--- src/rtl/serial_add_ctrl_if.sv ---
`default_nettype none
// ============================================================================
//  Module      : serial_add_ctrl_if
//  Description : Requester <-> serial adder controller bundle. The requester
//                (master) issues start with operands a/b; the controller
//                (slave) reports busy, a one-cycle done pulse and the
//                registered sum/cout.
//  Revision    : 1.0  initial release
// ============================================================================
interface serial_add_ctrl_if #(
  parameter int WIDTH = 8
);
  logic             start;
  logic [WIDTH-1:0] a;
  logic [WIDTH-1:0] b;
  logic             busy;
  logic             done;
  logic [WIDTH-1:0] sum;
  logic             cout;

  // Requester side: drives the request and operands, observes the result
  modport master (
    output start, a, b,
    input  busy, done, sum, cout
  );

  // Controller side: consumes the request and operands, drives the result
  modport slave (
    input  start, a, b,
    output busy, done, sum, cout
  );
endinterface
`default_nettype wire

--- src/rtl/serial_add_ctrl.sv ---
`default_nettype none
// ============================================================================
//  Module      : serial_add_ctrl
//  Description : Bit-serial adder controller. Adds two WIDTH-bit operands
//                LSB-first through a single 1-bit full-adder cell (two half
//                adders plus an OR) over WIDTH clock cycles. Captures the
//                operands on an accepted start, sequences the operand shift
//                registers, carry register and partial-sum register, and
//                publishes sum/cout with a one-cycle done pulse.
//  Revision    : 1.0  initial release
// ============================================================================
module serial_add_ctrl #(
  parameter int WIDTH = 8
) (
  input  wire logic         clk,
  input  wire logic         rst_n,
  serial_add_ctrl_if.slave  bus
);

  // Bit counter only has to reach WIDTH-1; keep at least one bit for WIDTH=2.
  localparam int CW = (WIDTH > 2) ? $clog2(WIDTH) : 1;
  localparam logic [CW-1:0] c_last_cnt = CW'(WIDTH - 1);

  typedef enum logic [1:0] {
    ST_IDLE = 2'd0,
    ST_RUN  = 2'd1,
    ST_DONE = 2'd2
  } state_t;

  state_t           state_q, state_d;
  logic [WIDTH-1:0] a_sh_q,  a_sh_d;
  logic [WIDTH-1:0] b_sh_q,  b_sh_d;
  logic [WIDTH-1:0] p_sh_q,  p_sh_d;
  logic [WIDTH-1:0] sum_q,   sum_d;
  logic             c_q,     c_d;
  logic             cout_q,  cout_d;
  logic             busy_q,  busy_d;
  logic             done_q,  done_d;
  logic [CW-1:0]    cnt_q,   cnt_d;

  // Full-adder cell built from two half adders; the two carries never
  // assert together, so a plain OR merges them.
  logic w_ha0_s, w_ha0_c;
  logic w_ha1_s, w_ha1_c;
  logic w_s, w_co;

  halfadd u_ha0 (
    .i_a (a_sh_q[0]),
    .i_b (b_sh_q[0]),
    .o_s (w_ha0_s),
    .o_c (w_ha0_c)
  );

  halfadd u_ha1 (
    .i_a (w_ha0_s),
    .i_b (c_q),
    .o_s (w_ha1_s),
    .o_c (w_ha1_c)
  );

  assign w_s  = w_ha1_s;
  assign w_co = w_ha0_c | w_ha1_c;

  // Next-state, datapath sequencing and registered-output decode
  always_comb begin
    state_d = state_q;
    a_sh_d  = a_sh_q;
    b_sh_d  = b_sh_q;
    p_sh_d  = p_sh_q;
    sum_d   = sum_q;
    c_d     = c_q;
    cout_d  = cout_q;
    cnt_d   = cnt_q;

    case (state_q)
      ST_IDLE: begin
        if (bus.start) begin
          a_sh_d  = bus.a;
          b_sh_d  = bus.b;
          c_d     = 1'b0;
          cnt_d   = '0;
          state_d = ST_RUN;
        end
      end

      ST_RUN: begin
        // One bit per edge: new sum bit enters at the MSB so that after
        // WIDTH edges the LSB computed first has shifted down to bit 0.
        p_sh_d = {w_s, p_sh_q[WIDTH-1:1]};
        a_sh_d = {1'b0, a_sh_q[WIDTH-1:1]};
        b_sh_d = {1'b0, b_sh_q[WIDTH-1:1]};
        c_d    = w_co;
        if (cnt_q == c_last_cnt) begin
          sum_d   = {w_s, p_sh_q[WIDTH-1:1]};
          cout_d  = w_co;
          cnt_d   = '0;
          state_d = ST_DONE;
        end else begin
          cnt_d = cnt_q + CW'(1);
        end
      end

      ST_DONE: begin
        // A start seen while done is high chains straight into a new add,
        // giving one result every WIDTH+1 cycles.
        if (bus.start) begin
          a_sh_d  = bus.a;
          b_sh_d  = bus.b;
          c_d     = 1'b0;
          cnt_d   = '0;
          state_d = ST_RUN;
        end else begin
          state_d = ST_IDLE;
        end
      end

      default: begin
        state_d = ST_IDLE;
      end
    endcase

    // Status flags are decoded from the next state so they are registered
    // and line up with the state they describe.
    busy_d = (state_d == ST_RUN);
    done_d = (state_d == ST_DONE);
  end

  // State and datapath registers; asynchronous reset aborts any add in flight
  always_ff @(posedge clk or negedge rst_n) begin
    if (!rst_n) begin
      state_q <= ST_IDLE;
      a_sh_q  <= '0;
      b_sh_q  <= '0;
      p_sh_q  <= '0;
      sum_q   <= '0;
      c_q     <= 1'b0;
      cout_q  <= 1'b0;
      busy_q  <= 1'b0;
      done_q  <= 1'b0;
      cnt_q   <= '0;
    end else begin
      state_q <= state_d;
      a_sh_q  <= a_sh_d;
      b_sh_q  <= b_sh_d;
      p_sh_q  <= p_sh_d;
      sum_q   <= sum_d;
      c_q     <= c_d;
      cout_q  <= cout_d;
      busy_q  <= busy_d;
      done_q  <= done_d;
      cnt_q   <= cnt_d;
    end
  end

  assign bus.busy = busy_q;
  assign bus.done = done_q;
  assign bus.sum  = sum_q;
  assign bus.cout = cout_q;

endmodule

// ============================================================================
//  Module      : halfadd
//  Description : 1-bit half adder used to build the serial full-adder cell.
//  Revision    : 1.0  initial release
// ============================================================================
module halfadd (
  input  wire logic i_a,
  input  wire logic i_b,
  output logic      o_s,
  output logic      o_c
);
  assign o_s = i_a ^ i_b;
  assign o_c = i_a & i_b;
endmodule
`default_nettype wire

--- src/flat_wrapper.sv ---
// flat-port wrapper written by rule: the top's interface ports become plain ports
module serial_add_ctrl_flat 
#(
  parameter int WIDTH = 8
)
  (clk, rst_n, bus_start, bus_a, bus_b, bus_busy, bus_done, bus_sum, bus_cout);
  serial_add_ctrl_if #(.WIDTH(WIDTH)) bus_i ();
  input  wire logic clk;
  input  wire logic rst_n;
  input wire logic [$bits(bus_i.start)-1:0] bus_start;
  input wire logic [$bits(bus_i.a)-1:0] bus_a;
  input wire logic [$bits(bus_i.b)-1:0] bus_b;
  output wire logic [$bits(bus_i.busy)-1:0] bus_busy;
  output wire logic [$bits(bus_i.done)-1:0] bus_done;
  output wire logic [$bits(bus_i.sum)-1:0] bus_sum;
  output wire logic [$bits(bus_i.cout)-1:0] bus_cout;
  assign bus_i.start = bus_start;
  assign bus_i.a = bus_a;
  assign bus_i.b = bus_b;
  assign bus_busy = bus_i.busy;
  assign bus_done = bus_i.done;
  assign bus_sum = bus_i.sum;
  assign bus_cout = bus_i.cout;
  serial_add_ctrl #(.WIDTH(WIDTH)) u_core (.clk(clk), .rst_n(rst_n), .bus(bus_i));
endmodule
--- config.mk ---
export PLATFORM = ihp-sg13g2
export DESIGN_NAME = serial_add_ctrl_flat
export DESIGN_NICKNAME = d
export VERILOG_FILES = /design/src/rtl/serial_add_ctrl_if.sv /design/src/rtl/serial_add_ctrl.sv /design/src/flat_wrapper.sv
export SDC_FILE = /design/constraint.sdc
export NUM_CORES = 1
export LEC_CHECK = 0
export BUFFER_PORTS_ARGS = -buffer_cell sg13g2_buf_2
export CAP_MARGIN = 15
export CORE_ASPECT_RATIO = 1.25
export CORE_MARGIN = 24
export CORE_UTILIZATION = 55
export DETAILED_ROUTE_END_ITERATION = 10
export GPL_ROUTABILITY_DRIVEN = 0
export PLACE_DENSITY = 0.81
export RECOVER_POWER = 50
export SLEW_MARGIN = 20
export SYNTH_ARGS = -nofsm -noshare
export SYNTH_HDL_FRONTEND = slang
export SYNTH_SLANG_ARGS = --single-unit
--- constraint.sdc ---
create_clock -name clk -period 1.3 [get_ports clk]
set_clock_uncertainty 0.1 [all_clocks]
set_input_delay 0.065 -clock clk [delete_from_list [all_inputs] [get_ports clk]]
set_output_delay 0.065 -clock clk [all_outputs]
set_load 0.05 [all_outputs]
==> flow_summary.ini, run 1 <==
[status]
outcome = finished, final reports clean

[die]
nWellTaps = 0
start_util = 0.583
io_pins = 30
core_area_um2 = 5300
die_w_um = 115
rows = 21
die_height_um = 132
dieArea_um2 = 15200

[global_route]
overflow = 0
gr-max-usage-layer = Metal2
track_usage = 0.0469
grtUsagemetal2 = 0.117
use_metal3 = 0.0741
grt_pass1_vias = 1141
grt_pass1_wl_um = 7570
antenna_found_initial = 0
metal4_usage = 0
grt_max_degree = 9

[placement]
place_hpwl_um = 3820
io_buffers = 29
dp_worst_setup_slack_ps = 159

[timing]
tns_ps = 0
setup_viol = 0
drv_fanout = 0
rsz0062_at_grt = no
slew_violations = 0
fin_crit_sh = 0.891
holdWs_ps = 13.5
worst_pin_slew_ps = 249
fin_crit_ps = 1160
slew_headroom = 0.901
max_freq_mhz = 864
setup_slack_ps = 142
hold_viol = 0

[hold_path]
hold_path.class = in -> reg

[route]
drt_iter0_drc = 40
drc_errors = 0
drt_pass1_iterations = 4
detail-route-antenna-nets = 0
wl_per_cell_um = 27.9
via_count = 1042
drt_wl_total_um = 4800
via_per_inst = 6.06

[cts]
clkLatencyLatePin_ps = 220
clkSinkCount = 38
cts_root_buffer = buf_4
htreeDepth = 3
cts_buffer_depth = 2
clkTransAtPathRegs_ps = 40
cts_tree = done
cts_buffers = 9
ctsResizeCount = 0

[critical_path]
path_cells = nand2b_1 -> buf_1 -> buf_1 -> mux2_1 -> a21oi_1
crit_type = reg -> reg
cpMaxStageDelayCell = dfrbpq_1
cp-start-kind = register
path_max_fanout = 7
cpPeakStageDelay_ps = 210
cp-end-kind = register
arrival_ps = 1150
critPathTopFamily = buffers and inverters
cp_common_cell = buf_1
cp.buffers_inverters = 2
cp_data_required_time_ps = 1290

[synthesis]
ys_seq_area_frac = 0.603
synth.cell_area_um2 = 3090
ys_ff_latch = 38
syn_area_per_cell_um2 = 26.4
synth_fp_nets = 136
syn_inst = 117
yosys_warnings = 1
synth_top_flop_cell = dfrbpq_1
synth.distinct_cells = 21

[final_layout]
final_nets = 191
syn_to_final_growth_pct = 14.3
diodes = 0
final_layout_size_suffix_gt1_frac = 0.203

[power_and_ir_drop]
leakage_nw = 133
vdd_drop_max_uv = 5180
power_density_nw_per_um2 = 1240

[flow_run]
max-cap-violations = 0
## power breakdown
group | total (W) | internal (W) | switching (W)
registers | 0.00250 | 0.00229 | 0.000209
logic | 0.00134 | 0.000709 | 0.000636
clock network | 0.000511 | 0.000258 | 0.000253
## cell families (layout without fill, tap and decap cells)
family / after synthesis / count (layout) / synth area share
AO/OA/AOI/OAI: 10 / 10 / 0.0317
XOR/XNOR: 2 / 2 / 0.00941
buffers and inverters: 8 / 63 / 0.0429
flip-flops: 38 / 38 / 0.603
multiplexers: 45 / 45 / 0.269
AND/OR/NAND/NOR: 14 / 14 / 0.0441
## flip-flops by register name, indices dropped and copies added (netlist names), 3 cells and up
name            flops
u_core.a_sh_q       8
u_core.b_sh_q       8
u_core.bus.sum      8
u_core.cnt_q        3
u_core.p_sh_q       7
## per-layer routing
metal,wire (µm),vias to the layer above
Metal4,48,0
Metal1,-,555
Metal3,2170,10
Metal2,2580,477
Metal5,0,-
## synth_stat cells (2+ instances only)
cell type	number	area [µm²]
a21o_1	2	25.4
a21oi_1	4	36.3
buf_4	3	43.5
dfrbpq_1	38	1860
inv_1	2	10.9
mux2_1	38	689
mux2_2	7	140
nand3_1	4	36.3
nor2_1	3	21.8
o21ai_1	4	36.3
xnor2_1	2	29.0
## layout by cell type (no fill, tap or decap), drive strengths merged, types with 3 or more instances in the layout
cell type / synthesis / routed
buf: 6 / 56
mux2: 45 / 45
dfrbpq: 38 / 38
a21oi: 4 / 4
nand3: 4 / 4
inv: 2 / 4
o21ai: 4 / 4
nor2: 3 / 3
dlygate4sd3: 0 / 3
## worst register-to-register path, delay by kind of cell (launching register included)
family | cells | stage delay, ps
AOI/OAI and AO/OA | 1 | 70
buffers and inverters | 2 | 360
DFF | 1 | 210
muxes | 1 | 200
and+or+nand+nor | 1 | 90
## worst paths after layout
kind                                           to              from  cells after the start  slack, ps
worst max-delay path              u_core.cnt_q[1]   u_core.bus.done                      5        140
worst min-delay path             u_core.a_sh_q[7]         bus_start                      3         10
worst max register to register    u_core.cnt_q[1]   u_core.bus.done                      5        140
worst min register to register   u_core.b_sh_q[7]  u_core.b_sh_q[7]                      2        200
max in group asynchronous       u_core.bus.sum[4]             rst_n                      4        310
min in group asynchronous        u_core.b_sh_q[2]             rst_n                      2        410
## stage by stage
step / cell area, µm² / cells / util / total power (W)
6_report: 3530 / 172 / 0.666 / 0.00436
5_1_grt: 3530 / 172 / 0.666 / 0.00457
3_3_place_gp: 3360 / 158 / 0.634 / 0.00383
2_1_floorplan: 3090 / 117 / - / 0.00361
3_5_place_dp: 3360 / 158 / 0.634 / 0.00391
4_1_cts: 3550 / 172 / 0.670 / 0.00442
## final cells by class
cell class	count	area (µm²)
fill	253	1770
clock inverter	2	10.9
sequential	38	1860
timing repair buffer	50	421
multi-input combinational	71	1090
clock buffer	9	131
inverter	2	10.9
## what timing repair did
item                       CTS  global route
hold endpoints to repair     4             0
setup endpoints to repair    0             0
setup buffers                0             0
hold buffers                 3             0
Note: power is estimated with default switching activity, not from simulation.
==> run 2, diff against run 1 <==
--- a/config.mk
+++ b/config.mk
@@ -5,6 +5,7 @@
 export SDC_FILE = /design/constraint.sdc
 export NUM_CORES = 1
 export LEC_CHECK = 0
+export ABC_CLOCK_PERIOD_IN_PS = 1200
 export BUFFER_PORTS_ARGS = -buffer_cell sg13g2_buf_2
 export CAP_MARGIN = 15
 export CORE_ASPECT_RATIO = 1.25
@@ -12,6 +13,7 @@
 export CORE_UTILIZATION = 55
 export DETAILED_ROUTE_END_ITERATION = 10
 export GPL_ROUTABILITY_DRIVEN = 0
+export HOLD_SLACK_MARGIN = 0.15
 export PLACE_DENSITY = 0.81
 export RECOVER_POWER = 50
 export SLEW_MARGIN = 20
==> constraint.sdc (replaced) <==
create_clock -name clk -period 1.2 [get_ports clk]
set_clock_uncertainty 0.1 [all_clocks]
set_input_delay 0.06 -clock clk [delete_from_list [all_inputs] [get_ports clk]]
set_output_delay 0.06 -clock clk [all_outputs]
set_load 0.05 [all_outputs]
==> flow_summary.ini, run 2 (synthesis gave the netlist of run 1 again) <==
[status]
outcome = finished, final reports clean

[power_and_ir_drop]
vdd_drop_max_uv = 13300
power_density_nw_per_um2 = 1260
leakage_nw = 127
seqPwrFrac = 0.569
power_frac_comb = 0.314
switching_share = 0.248
p_sw_w = 0.00117
intPower_w = 0.00357
clkPwrFrac = 0.116

[timing]
fin_crit_ps = 1090
drv_fanout = 0
setup_slack_ps = 108
rsz0062_at_grt = no
fin_crit_sh = 0.910
slew_violations = 0
setup_viol = 0
worst_pin_slew_ps = 229
max_freq_mhz = 916
hold_viol = 0
slew_headroom = 0.909
tns_ps = 0

[route]
wl_per_cell_um = 25.5
via_count = 1029
drt_wl_total_um = 4700
detail-route-antenna-nets = 0
via_per_inst = 5.59
drt_pass1_iterations = 4
drc_errors = 0
drt_iter0_drc = 55

[die]
dieArea_um2 = 15200
die_w_um = 115
core_area_um2 = 5300
rows = 21
io_pins = 30
start_util = 0.583
nWellTaps = 0
die_height_um = 132

[global_route]
overflow = 0
metal4_usage = 0
grtUsagemetal2 = 0.115
track_usage = 0.0463
grt_max_degree = 9
antenna_found_initial = 0
use_metal3 = 0.0741
gr-max-usage-layer = Metal2
grt_pass1_vias = 1182
grt_pass1_wl_um = 7550

[critical_path]
cp-end-kind = register
arrival_ps = 1090
cp-start-kind = register
cp_data_required_time_ps = 1200
startpoint = u_core.bus.busy
crit_end = u_core.bus.cout
r2r_cells = 4
worstReg2RegEnd = u_core.bus.cout
r2r_slack_ps = 110
path_max_fanout = 6
reg2reg_from = u_core.bus.busy
crit_type = reg -> reg

[final_layout]
diodes = 0
fill_cells = 213
syn_to_final_growth_pct = 22.1
mostFrequentLayoutCells = mux2_1, dfrbpq_1, buf_1
final_layout_size_suffix_gt1_frac = 0.201
final_cell_area_um2 = 3770
final_nets = 203
final_cells = 184
final_util = 0.712

[cts]
cts_buffer_depth = 2
clkLatencyLatePin_ps = 220
clkTransAtPathRegs_ps = 40
cts_tree = done
ctsResizeCount = 0
clkSinkCount = 38
cts_root_buffer = buf_4
htreeDepth = 3
cts_buffers = 9

[placement]
dp_worst_setup_slack_ps = 115
io_buffers = 29
postPlaceCellArea_um2 = 3350
placed_cells = 155
place_hpwl_um = 3620

[flow_run]
max-cap-violations = 0

[hold_path]
hold_path.class = reg -> reg
==> run 2: routing by layer <==
layer,vias to the layer above,wire length [µm]
Metal5,-,0
Metal4,0,8
Metal3,6,2100
Metal2,445,2590
Metal1,578,-
==> run 2: worst min-delay path by stage <==
stage	startpoint	endpoint	cells after the start
finish	u_core.a_sh_q[7]	u_core.a_sh_q[7]	2
global route	u_core.a_sh_q[7]	u_core.a_sh_q[7]	2
CTS	u_core.a_sh_q[7]	u_core.a_sh_q[7]	2
detailed placement	bus_a[7]	u_core.a_sh_q[7]	3
global placement	bus_b[7]	u_core.b_sh_q[7]	3
floorplan	rst_n	u_core.a_sh_q[0]	0
==> run 2: per-stage QoR <==
step           total power, W  hold WS [ps]
5_1_grt               0.00497           228
4_1_cts               0.00481           196
2_1_floorplan         0.00392          57.0
6_report              0.00474           198
3_3_place_gp          0.00416           136
3_5_place_dp          0.00423           136
==> run 2: timing repair <==
action,4_1_cts,5_1_grt
setup buffers,0,0
hold endpoints to repair,20,0
setup endpoints to repair,0,0
hold buffers,18,0
==> run 2: power groups by stage <==
stage | sequential [W] | combinational [W] | clock [W]
after floorplan | 0.00291 | 0.00100 | 0
after global placement | 0.00270 | 0.00146 | 0
after detailed placement | 0.00272 | 0.00150 | 0
after CTS | 0.00271 | 0.00155 | 0.000559
after global routing | 0.00275 | 0.00161 | 0.000610
final | 0.00270 | 0.00149 | 0.000552
==> run 2: worst max-delay path, stage by stage (launching register included) <==
cell,delay (ps)
dfrbpq_1,220
nand2b_1,160
nor2_1,130
buf_1,170
mux2_1,190
==> run 2: cell type report <==
class                      instances  area, µm²  share of cell area
timing repair buffer              62        662               0.176
inverter                           2       10.9             0.00289
sequential                        38       1860               0.494
multi-input combinational         71       1090               0.290
clock buffer                       9        131              0.0347
clock inverter                     2       10.9             0.00289
